==> config.mk <==
export PLATFORM = ihp-sg13g2
export DESIGN_NAME = maxpool_relu_stream
export DESIGN_NICKNAME = d
export VERILOG_FILES = /design/src/rtl/maxpool_relu_stream.sv
export SDC_FILE = /design/constraint.sdc
export NUM_CORES = 1
export LEC_CHECK = 0
export BUFFER_PORTS_ARGS = -buffer_cell sg13g2_buf_2
export CORE_MARGIN = 20
export CORE_UTILIZATION = 52
export DETAILED_ROUTE_END_ITERATION = 6
export PLACE_DENSITY = 0.83
export RECOVER_POWER = 50
export SYNTH_ARGS = -nofsm -noshare
export SYNTH_HDL_FRONTEND = slang
export SYNTH_SLANG_ARGS = --single-unit
==> constraint.sdc <==
create_clock -name clk -period 1.5 [get_ports clk]
set_input_delay 0.075 -clock clk [delete_from_list [all_inputs] [get_ports clk]]
set_output_delay 0.075 -clock clk [all_outputs]
set_load 0.005 [all_outputs]
==> src/rtl/maxpool_relu_stream.sv <==
// Streaming ReLU + 1-D max-pool stage.
// Consumes a signed sample stream with a valid/ready handshake. It groups each
// vector of VECLEN samples into windows of POOL consecutive samples. For each
// window it emits max(0, max(window)) through a one-entry output register.
// A window also closes at the end of a vector, so a short trailing window is
// produced when VECLEN is not a multiple of POOL.
module maxpool_relu_stream #(
  parameter int WIDTH  = 16,
  parameter int VECLEN = 32,
  parameter int POOL   = 2
) (
  input  logic                    clk,
  input  logic                    reset,
  input  logic signed [WIDTH-1:0] s_data_in_y,
  input  logic                    s_valid_y,
  output logic                    s_ready_y,
  output logic signed [WIDTH-1:0] m_data_out_z,
  output logic                    m_valid_z,
  input  logic                    m_ready_z,
  output logic                    m_last_z
);

  localparam int WP_W = (POOL > 1) ? $clog2(POOL) : 1;
  localparam int VI_W = (VECLEN > 1) ? $clog2(VECLEN) : 1;
  localparam logic [WP_W-1:0] WP_LAST = WP_W'(POOL - 1);
  localparam logic [VI_W-1:0] VI_LAST = VI_W'(VECLEN - 1);

  logic [WP_W-1:0]         win_pos;
  logic [VI_W-1:0]         vec_idx;
  logic signed [WIDTH-1:0] acc;

  logic signed [WIDTH-1:0] acc_eff;
  logic signed [WIDTH-1:0] pool_max;
  logic                    vec_end;
  logic                    final_beat;
  logic                    accept;
  logic                    drain;

  // Window/vector bookkeeping and handshake.
  // s_ready_y depends combinationally on m_ready_z. This lets a final beat
  // load a new result on the same edge that the old result drains.
  always_comb begin
    vec_end    = (vec_idx == VI_LAST);
    final_beat = (win_pos == WP_LAST) || vec_end;
    s_ready_y  = !final_beat || !m_valid_z || m_ready_z;
    accept     = s_valid_y && s_ready_y;
    drain      = m_valid_z && m_ready_z;
  end

  // Running maximum. It is seeded with 0 at window start, which applies the ReLU.
  always_comb begin
    if (win_pos == '0) begin
      acc_eff = '0;
    end else begin
      acc_eff = acc;
    end
    if (s_data_in_y > acc_eff) begin
      pool_max = s_data_in_y;
    end else begin
      pool_max = acc_eff;
    end
  end

  // Window position, vector position and accumulator advance on every accepted beat.
  always_ff @(posedge clk or negedge reset) begin
    if (!reset) begin
      win_pos <= '0;
      vec_idx <= '0;
      acc     <= '0;
    end else if (accept) begin
      if (final_beat) begin
        win_pos <= '0;
        vec_idx <= vec_end ? '0 : vec_idx + 1'b1;
      end else begin
        acc     <= pool_max;
        win_pos <= win_pos + 1'b1;
        vec_idx <= vec_idx + 1'b1;
      end
    end
  end

  // One-entry output register.
  // A final beat overwrites the register even while it drains, so no bubble
  // appears. The data field holds its value after a drain.
  always_ff @(posedge clk or negedge reset) begin
    if (!reset) begin
      m_data_out_z <= '0;
      m_valid_z    <= 1'b0;
      m_last_z     <= 1'b0;
    end else if (accept && final_beat) begin
      m_data_out_z <= pool_max;
      m_valid_z    <= 1'b1;
      m_last_z     <= vec_end;
    end else if (drain) begin
      m_valid_z    <= 1'b0;
      m_last_z     <= 1'b0;
    end
  end

endmodule

Word-level counts from Yosys, hierarchy flattened

Cells that the tools add are included.
Widths: inputs -> output; s select.

Output and inout port bits: 19
Word-level logic and storage cells: 29
Input port bits: 20
Flip-flop bits (word level): 40

Muxes and demuxes: 8
Reductions and logical operators: 10
$add $sub $neg: 2
$lt $le $gt $ge: 1
Bitwise gates (word level): 1
Equality and inequality tests: 1

Operator list:

| kind                | count |
|---|---|
| $mux 16             | 2 |
| $gt 16x16->1        | 1 |
| $mux 5              | 2 |
| $add 5x1->5 const B | 1 |
| $eq 5x5->1 const B  | 1 |
| $mux 1              | 4 |
| $logic_and 1x1->1   | 3 |
| $logic_or 1x1->1    | 3 |
| $logic_not 1->1     | 2 |
| $reduce_and 2->1    | 1 |
| $reduce_bool 2->1   | 1 |
| $add 1x1->1 const B | 1 |
| $not 1->1           | 1 |

Logic depth before layout (Yosys ltp)

Gate-level depths: netlist of run 1.

Depth after elaboration: 8
Mapped depth: 11
Gate-level depth less buffers: 8

Worst setup path after synthesis of run 1

No wires, ideal clock.

Kind: reg2reg
Start point: register win_pos
End point: register m_data_out_z[0]
Required time: 1.381 ns
Slack: -0.015 ns
Library setup time: 0.119 ns
Cell stages (with the launch flop): 11
Data arrival time: 1.396 ns
Path buffers: 2
Period minus slack after synthesis: 1.515 ns
Path through: dfrbpq_1 buf_16 nand3b_1 nand4_1 nor4_2 and4_1 nand3b_1 o21ai_1 buf_8 o21ai_1 a21o_1

Word-level cells in the longest chain between the ends: 6
Elaborated cells between the ends (all ways): 9
Classes of those cells: order compare: 1; mux: 2; reduce/logical: 6

Ends and longest elaborated chain:

| item                                                 | line | text |
|---|---|---|
| from (decl)                                          | 28   | `logic [WP_W-1:0] win_pos;` |
| from (signal assigned)                               | 76   | `win_pos <= win_pos + 1'b1;` |
| branches (longest 6 deep; another with $gt 16x16->1) | -    |  |
| to (signal assigned)                                 | 91   | `m_data_out_z <= pool_max;` |
| to (decl)                                            | 17   | `output logic signed [WIDTH-1:0] m_data_out_z,` |

Several ways; the timed one is not identified.
A chain may end at the register's enable or synchronous reset.

Worst setup path after layout of run 1

Start point: register win_pos
End point: register m_data_out_z[12]

Same word-level chain as after synthesis.

==> results of run 1 <==
==> cell type report <==
| class | count | area, sq um |
|---|---|---|
| inverter | 13 | 83.46 |
| sequential | 40 | 1963 |
| clock buffer | 9 | 130.6 |
| multi-input combinational | 215 | 2112 |
| fill | 394 | 2631 |
| timing repair buffer | 100 | 925.3 |
==> cells by family (layout without fill, tap and decap cells) <==
family,after synthesis,in the layout,share of synthesized area (%)
compound gates,76,76,18.19
buf+inv,25,122,6.856
mux,1,1,0.4232
simple gates,131,131,26.45
xor+xnor,7,7,2.370
flops,40,40,45.71
==> registers in the layout (all words and copies together), names as in the netlist <==
register / cells
acc: 16
m_data_out_z: 16
vec_idx: 5
m_last_z: 1
m_valid_z: 1
win_pos: 1
==> per-stage QoR <==
| step | cells | total power [W] | hold WS [ps] | util (%) | area [sq um] |
|---|---|---|---|---|---|
| global placement | 358 | 0.003442 | 268.8 | 61.24 | 4805 |
| detailed placement | 358 | 0.003485 | 268.6 | 61.24 | 4805 |
| global route | 377 | 0.004356 | 21.02 | 66.47 | 5215 |
| CTS | 372 | 0.004052 | 24.38 | 64.87 | 5089 |
| floorplan | 280 | 0.003067 | 172.0 | - | 4287 |
| finish | 377 | 0.004122 | 35.25 | 66.47 | 5215 |
==> report_power, final <==
part           total [W]  switching (W)  internal [W]
Sequential       0.00227       0.000203       0.00207
Combinational    0.00141       0.000720      0.000687
Clock           0.000446       0.000226      0.000219
==> metal layers <==
metal   GRT usage (%)  wire length [um]  vias up
Metal1              -                 -     1192
Metal2          18.62              4619     1040
Metal3          11.00              3780      101
Metal4              0               486        0
Metal5              0                 0        -
==> what timing repair did <==
item                       CTS  global route
hold endpoints to repair     0             0
resized for setup           19            18
pin swaps                   19            18
setup endpoints to repair   29            30
setup buffers                5             7
==> worst max-delay path: cells and delay by family, from the launching register on <==
family                 cells  cell delay [ps]
and+or+nand+nor            3              450
buffers and inverters      4              380
AOI/OAI and AO/OA          4              530
DFF                        1              220
==> final timing paths <==
| check | start | endpoint | cells after the start |
|---|---|---|---|
| min | s_data_in_y[10] | acc[10]$_DFFE_PN0P_ | 3 |
| max in group asynchronous | reset | acc[9]$_DFFE_PN0P_ | 3 |
| max reg2reg | win_pos$_DFFE_PN0P_ | m_data_out_z[12]$_DFFE_PN0P_ | 11 |
| min in group asynchronous | reset | vec_idx[2]$_DFFE_PN0P_ | 1 |
| min reg2reg | vec_idx[4]$_DFFE_PN0P_ | vec_idx[4]$_DFFE_PN0P_ | 1 |
| max | win_pos$_DFFE_PN0P_ | m_data_out_z[12]$_DFFE_PN0P_ | 11 |
==> cell usage in the layout, fill, tap and decap left out, types with 9 or more instances in the layout <==
| cell type | count |
|---|---|
| o21ai_1 | 42 |
| a21o_1 | 13 |
| nand2_2 | 13 |
| inv_1 | 12 |
| buf_4 | 9 |
| nor2_1 | 9 |
| buf_1 | 46 |
| dfrbpq_1 | 38 |
| nand2_1 | 50 |
| buf_2 | 47 |
==> impl_metrics.toml, run 1 <==
[outcome]
status = "finished with violations"
violations = "negative setup slack"

[sta]
min_period_ps = 1694
final-setup-viol-count = 29
finalSetupTns_ps = -3730
skew_ps = 4.590
fin_crit_sh_pct = 112.9
drv_fanout = 0
slew_violations = 0
finalHoldViolCount = 0
tightestPinTransition_ps = 225.1
max_freq_ghz = 0.5902
final.setup.worst_slack_ps = -194.2
rsz0062_at_grt = "true"
maxSlewHeadroom_pct = 91.02

[worst_setup_path]
cp.required_ps = 1610
worstPathCellList = "buf_8, inv_8, a221oi_1, o21ai_1, or3_1, nor2_2, a22oi_1, buf_2, nor3_2, buf_2, a21o_1"
endpoint_kind = "register"
crit_fanout = 6
cpPeakStageDelay_ps = 220
r2r_slack_ps = -190
cp_slowest_cell = "dfrbpq_2"
crit_type = "reg2reg"
cp-start-kind = "register"
critPathArrivalTime_ps = 1810
crit_top_cell = "buf_2"

[global_routing]
grt_pass1_vias = 2288
grt_pass1_wl_mm = 13.95
antenna_found_initial = 0
grt_max_degree = 9
gr-usage-all-layers_pct = 7.161
gr-total-overflow = 0

[routing]
ant_nets = 0
drt_iter0_markers = 206
finalWirelength_mm = 8.886
first_pass_iters = 4
vias = 2333
wl_per_cell_um = 23.57
post-route-drc-count = 0
via_per_inst = 6.188

[power_and_ir_drop]
power_density_nw_per_um2 = 790.4
ir_worst_vdd_uv = 9980
p_leak_nw = 194.9

[place]
hpwl_mm = 6.573
gp_congestion = 0.5167
io_buffer_count = 38
dp_slack_ps = -172.1

[floorplan]
row_count = 23
initial_core_util_pct = 54.65
core_area_sq_um = 7845
fp.dieH_um = 130.8
dieArea_sq_um = 17110
pin_count = 39
die_w_um = 130.8
n_tap_cell = 0

[synth]
yosys-top-cells-count = "nand2_1, o21ai_1, dfrbpq_1"
syn_area_per_cell_sq_um = 15.31
syn_area_sq_um = 4287
synth.distinct_cells = 33
synthFlopType = "dfrbpq_1"
synth_top_area_share_pct = 45.71
yosys.area.top_type = "dfrbpq_1"
netlist_instances = 280
yosysSeqAreaShare_pct = 45.71
yosysMostFrequentCell = "nand2_1"
syn_nets = 300
ys_warn_count = 1
ys_top_cells_by_area = "dfrbpq_1, nand2_1, o21ai_1"
ys_ff_latch = 40

[cts]
htreeDepth = 3
clk_pin_slew_ps = 40
numCtsBuffers = 9
cts_max_path_buffers = 2
clock_latency_ps = 230
cts_tree = "done"
clock-sinks = 40
root_buffer = "buf_4"
hold_buffers = 0

[hold_path]
hp-class = "in2reg"

[finish]
drive_above_1_share_pct = 23.61
flow.area_growth_from_synthesis_pct = 21.63
diodes = 0
nNetsFinal = 399

[run]
max_cap_viol_count = 0
No activity file was read; power rests on OpenSTA's default activity.
==> inputs of run 2 (changes only) <==
CAP_MARGIN = 20   (was default)
CELL_PAD_IN_SITES_DETAIL_PLACEMENT = 0   (was default)
CELL_PAD_IN_SITES_GLOBAL_PLACEMENT = 1   (was default)
CORE_UTILIZATION = 41   (was 52)
clock period = 1.4 ns   (was 1.5 ns; I/O delays follow)
==> impl_metrics.toml, run 2 (same netlist as run 1, synthesis figures left out) <==
[outcome]
status = "finished with violations"
violations = "negative setup slack"

[routing]
post-route-drc-count = 0
ant_nets = 0
metal4WireLength_um = 296
first_pass_iters = 4
wl_metal2_mm = 4.914
wl_per_cell_um = 22.11
finalWirelength_mm = 9.111
vias = 2328
via_per_inst = 5.650
drt_iter0_markers = 91
wl_metal3_mm = 3.900

[sta]
max_freq_ghz = 0.6057
slew_violations = 0
final-setup-viol-count = 30
finalHoldViolCount = 0
rsz0062_at_grt = "true"
final.setup.worst_slack_ps = -251.1
min_period_ps = 1651
drv_fanout = 0
maxSlewHeadroom_pct = 90.41
skew_ps = 4.892
tightestPinTransition_ps = 240.5
fin_crit_sh_pct = 117.9

[power_and_ir_drop]
power_density_nw_per_um2 = 836.2
switching_share_pct = 28.04
sequentialPowerShare_pct = 53.7
clkPwrFrac_pct = 12.4
p_leak_nw = 312.3
pwr-share-comb_pct = 33.8
cell_internal_pwr_w = 0.003243
p_sw_w = 0.001263
ir_worst_vdd_uv = 27570

[cts]
numCtsBuffers = 9
cts_max_path_buffers = 2
htreeDepth = 3
clk_pin_slew_ps = 50
clock-sinks = 40
cts_tree = "done"
clock_latency_ps = 230
root_buffer = "buf_4"

[floorplan]
initial_core_util_pct = 42.87
die_w_um = 142.3
dieArea_sq_um = 20240
fp.dieH_um = 142.3
row_count = 26
n_tap_cell = 0
core_area_sq_um = 10000
pin_count = 39

[hold_path]
worstHoldStart = "s_data_in_y[6]"
hold_end = "acc[6]$_DFFE_PN0P_"
hp-class = "in2reg"
min_path_cells = 3

[worst_setup_path]
worstPathCellList = "buf_2, nand2b_1, nand4_1, buf_2, nor4_2, and4_1, nand3b_1, o21ai_1, buf_4, o21ai_1, a21o_1"
cp.required_ps = 1520
r2r_slack_ps = -250
r2r_start = "win_pos$_DFFE_PN0P_"
ff2ff_path_depth = 11
crit_type = "reg2reg"
critPathTopFamily = "simple AND/OR/NAND/NOR gates"
r2r-end = "m_data_out_z[7]$_DFFE_PN0P_"
cp-start-kind = "register"
cp_slowest_cell = "dfrbpq_2"
critPathArrivalTime_ps = 1770
crit_fanout = 7
endpoint_kind = "register"
cpPeakStageDelay_ps = 220
crit_buf_inv = 3

[finish]
final_common_cell = "buf_1"
diodes = 0
final_cell_mix = "buf_1, nand2_1, buf_2"
drive_above_1_share_pct = 20.15
finalInstanceArea_sq_um = 5389
flow.area_growth_from_synthesis_pct = 25.69
nNetsFinal = 428
stdcell_count = 412
top_regs = "acc (16), m_data_out_z (16), vec_idx (5)"

[global_routing]
gr-total-overflow = 0
grt_pass1_wl_mm = 14.12
grt_pass1_vias = 2355
gr-usage-all-layers_pct = 6.289
antenna_found_initial = 0
grt_max_degree = 9

[place]
hpwl_mm = 6.935
dpl_cell_area_sq_um = 4957
gp_congestion = 0.4895
io_buffer_count = 38
dp.cells = 376

[run]
max_cap_viol_count = 0
run 2: cell type report:
| class | count | area [sq um] |
|---|---|---|
| sequential | 40 | 1963 |
| inverter | 13 | 72.58 |
| fill | 594 | 4612 |
| multi-input combinational | 215 | 2077 |
| timing repair buffer | 129 | 1101 |
| clock buffer | 15 | 174.2 |
run 2: worst reg2reg max path, stage delays in order, from the launching register on:
cell and delay [ps]:
dfrbpq_2 220, buf_2 100, nand2b_1 70, nand4_1 110, buf_2 120, nor4_2 160
and4_1 190, nand3b_1 100, o21ai_1 100, buf_4 180, o21ai_1 70, a21o_1 110
run 2: routing by layer:
| metal | part of all wire, % | track usage [%] |
|---|---|---|
| Metal2 | 54 | 16.65 |
| Metal3 | 43 | 9.394 |
| Metal4 | 3.2 | 0 |
| Metal5 | 0 | 0 |
run 2: how the worst max path moves through the flow:
stage	endpoint	slack, ps	start	cells past startpoint
detailed placement	acc[9]$_DFFE_PN0P_	-220	win_pos$_DFFE_PN0P_	10
global route	m_data_out_z[7]$_DFFE_PN0P_	-370	win_pos$_DFFE_PN0P_	11
finish	m_data_out_z[7]$_DFFE_PN0P_	-250	win_pos$_DFFE_PN0P_	11
CTS	m_data_out_z[11]$_DFFE_PN0P_	-150	win_pos$_DFFE_PN0P_	11
global placement	acc[6]$_DFFE_PN0P_	-180	win_pos$_DFFE_PN0P_	10
floorplan	m_data_out_z[0]$_DFFE_PN0P_	-0.2	acc[13]$_DFFE_PN0P_	9
run 2: metrics by stage:
stage                     util (%)  power [W]  setup slack [ps]  TNS, ps  hold slack [ps]
after floorplan                  -   0.003290           -0.2379   -1.428            167.0
after global placement       49.56   0.003770            -176.0    -3723            269.9
after detailed placement     49.56   0.003805            -216.0    -4941            272.4
after CTS                    52.76   0.004450            -146.6    -3452            23.21
after global routing         53.88   0.004786            -367.0    -9226            13.38
final                        53.88   0.004506            -251.1    -5962            31.49
run 2: power groups by stage:
stage | logic [W] | clock network [W] | registers (W)
after floorplan | 0.000876 | 0 | 0.00241
after global placement | 0.00133 | 0 | 0.00244
after detailed placement | 0.00136 | 0 | 0.00245
after CTS | 0.00145 | 0.000575 | 0.00243
after global routing | 0.00170 | 0.000629 | 0.00246
final | 0.00152 | 0.000560 | 0.00242
run 2: timing repair:
item	4_1_cts	5_1_grt
endpoints found under the hold margin	0	1
setup buffers	17	6
hold buffers	0	1
resized for setup	5	18
pin swaps	2	18
endpoints found under the setup margin	30	30
==> inputs of run 3 (changes only) <==
BUFFER_PORTS_ARGS = default   (was -buffer_cell sg13g2_buf_2)
CELL_PAD_IN_SITES_DETAIL_PLACEMENT = default   (was 0)
CELL_PAD_IN_SITES_GLOBAL_PLACEMENT = default   (was 1)
CORE_UTILIZATION = 55   (was 41)
DONT_BUFFER_PORTS = 1   (was default)
PLACE_DENSITY = 0.81   (was 0.83)
==> impl_metrics.toml, run 3 (same netlist as run 1, synthesis figures left out) <==
[outcome]
status = "finished with violations"
violations = "negative setup slack"

[global_routing]
grt_pass1_wl_mm = 13.41
grt_max_degree = 41
antenna_found_initial = 0
grt_pass1_vias = 2176
gr-total-overflow = 0
gr-usage-all-layers_pct = 7.460

[cts]
clk_pin_slew_ps = 40
htreeDepth = 3
numCtsBuffers = 9
cts_max_path_buffers = 2
cts_tree = "done"
clock_latency_ps = 230
root_buffer = "buf_4"
clock-sinks = 40

[routing]
wl_per_cell_um = 25.03
drt_iter0_markers = 95
ant_nets = 0
post-route-drc-count = 0
finalWirelength_mm = 9.086
first_pass_iters = 4
vias = 2285
via_per_inst = 6.295

[sta]
hold-worst-slack_ps = 5.603
slew_violations = 0
final.setup.worst_slack_ps = -186.4
tightestPinTransition_ps = 250.7
maxSlewHeadroom_pct = 90.00
skew_ps = 4.439
finalHoldViolCount = 0
drv_fanout = 0
final-setup-viol-count = 30
max_freq_ghz = 0.6304
fin_crit_sh_pct = 113.3
min_period_ps = 1586
rsz0062_at_grt = "true"

[hold_path]
worstHoldStart = "m_ready_z"
hp-class = "in2reg"
min_path_cells = 3
hold_end = "m_last_z$_DFFE_PN0P_"

[finish]
diodes = 0
drive_above_1_share_pct = 15.70
flow.area_growth_from_synthesis_pct = 20.19
nNetsFinal = 379
finalInstanceArea_sq_um = 5153
final_common_cell = "buf_1"
top_regs = "acc (16), m_data_out_z (16), vec_idx (5)"
final_cell_mix = "buf_1, nand2_1, o21ai_1"

[power_and_ir_drop]
switching_share_pct = 28.13
pwr-share-comb_pct = 30.5
clkPwrFrac_pct = 12.6
ir_worst_vdd_uv = 7066
cell_internal_pwr_w = 0.003110
p_leak_nw = 168.5
power_density_nw_per_um2 = 839.7
p_sw_w = 0.001217
sequentialPowerShare_pct = 56.9

[worst_setup_path]
worstPathCellList = "buf_2, nand3b_1, nand4_1, buf_2, nor3_2, nor4_2, a21o_1, a22oi_1, buf_2, nor3_2, buf_4, a21o_1"
r2r_slack_ps = -190
cp-start-kind = "register"
r2r-end = "m_data_out_z[2]$_DFFE_PN0P_"
critPathTopFamily = "buffers and inverters"
crit_buf_inv = 4
crit_top_cell = "buf_2"
cpPeakStageDelay_ps = 230
ff2ff_path_depth = 12
endpoint_kind = "register"
cp_slowest_cell = "dfrbpq_2"
cp.required_ps = 1510
critPathArrivalTime_ps = 1700
crit_type = "reg2reg"
r2r_start = "win_pos$_DFFE_PN0P_"
crit_fanout = 8

[floorplan]
pin_count = 39
row_count = 22
dieArea_sq_um = 16460
core_area_sq_um = 7305
initial_core_util_pct = 58.69
die_w_um = 128.3
fp.dieH_um = 128.3
n_tap_cell = 0

[place]
dpl_cell_area_sq_um = 4436
gp_congestion = 0.5000
dp_slack_ps = -192.4
hpwl_mm = 6.212
io_buffer_count = 0

[run]
max_cap_viol_count = 0
[run 3: how the worst max path moves through the flow]
stage | from | to | slack (ps) | cells past startpoint
after floorplan | acc[13]$_DFFE_PN0P_ | m_data_out_z[0]$_DFFE_PN0P_ | -0.2 | 9
after detailed placement | win_pos$_DFFE_PN0P_ | acc[10]$_DFFE_PN0P_ | -190 | 10
after global routing | win_pos$_DFFE_PN0P_ | m_data_out_z[7]$_DFFE_PN0P_ | -290 | 10
after global placement | win_pos$_DFFE_PN0P_ | m_data_out_z[6]$_DFFE_PN0P_ | -120 | 10
after CTS | win_pos$_DFFE_PN0P_ | acc[10]$_DFFE_PN0P_ | -140 | 10
final | win_pos$_DFFE_PN0P_ | m_data_out_z[2]$_DFFE_PN0P_ | -190 | 12
[run 3: cell type report]
type | instances | area [sq um]
clock buffer | 15 | 174.2
fill | 346 | 2152
inverter | 13 | 72.58
multi-input combinational | 215 | 2139
sequential | 40 | 1963
timing repair buffer | 80 | 803.8
[run 3: through the flow]
step	power (W)	utilization [%]	instances	TNS (ps)
2_1_floorplan	0.003290	-	280	-1.428
3_3_place_gp	0.003544	60.73	316	-2144
3_5_place_dp	0.003581	60.73	316	-3863
4_1_cts	0.004217	67.31	348	-3461
5_1_grt	0.004567	70.54	363	-7009
6_report	0.004327	70.54	363	-3898
[run 3: worst min-delay path: stages]
cell	delay [ps]
nand2_1	40
nand3_1	40
o21ai_1	50
[run 3: metal layers]
layer	GRT usage, %	wire length [um]	vias up
Metal4	0.2317	497	0
Metal1	-	-	1159
Metal3	11.18	3815	75
Metal2	19.47	4773	1051
Metal5	0	0	-
[run 3: power by group through the flow]
stage | Combinational (W) | Sequential [W] | Clock [W]
2_1_floorplan | 0.000876 | 0.00241 | 0
3_3_place_gp | 0.00107 | 0.00248 | 0
3_5_place_dp | 0.00110 | 0.00248 | 0
4_1_cts | 0.00119 | 0.00248 | 0.000555
5_1_grt | 0.00146 | 0.00251 | 0.000602
6_report | 0.00132 | 0.00246 | 0.000546
[run 3: timing repair]
action,4_1_cts,5_1_grt
gates resized for setup,9,26
gates cloned,0,0
endpoints found under the setup margin,29,32
setup buffers,2,8
hold endpoints to repair,59,2
pin swaps,3,26
hold buffers,15,1
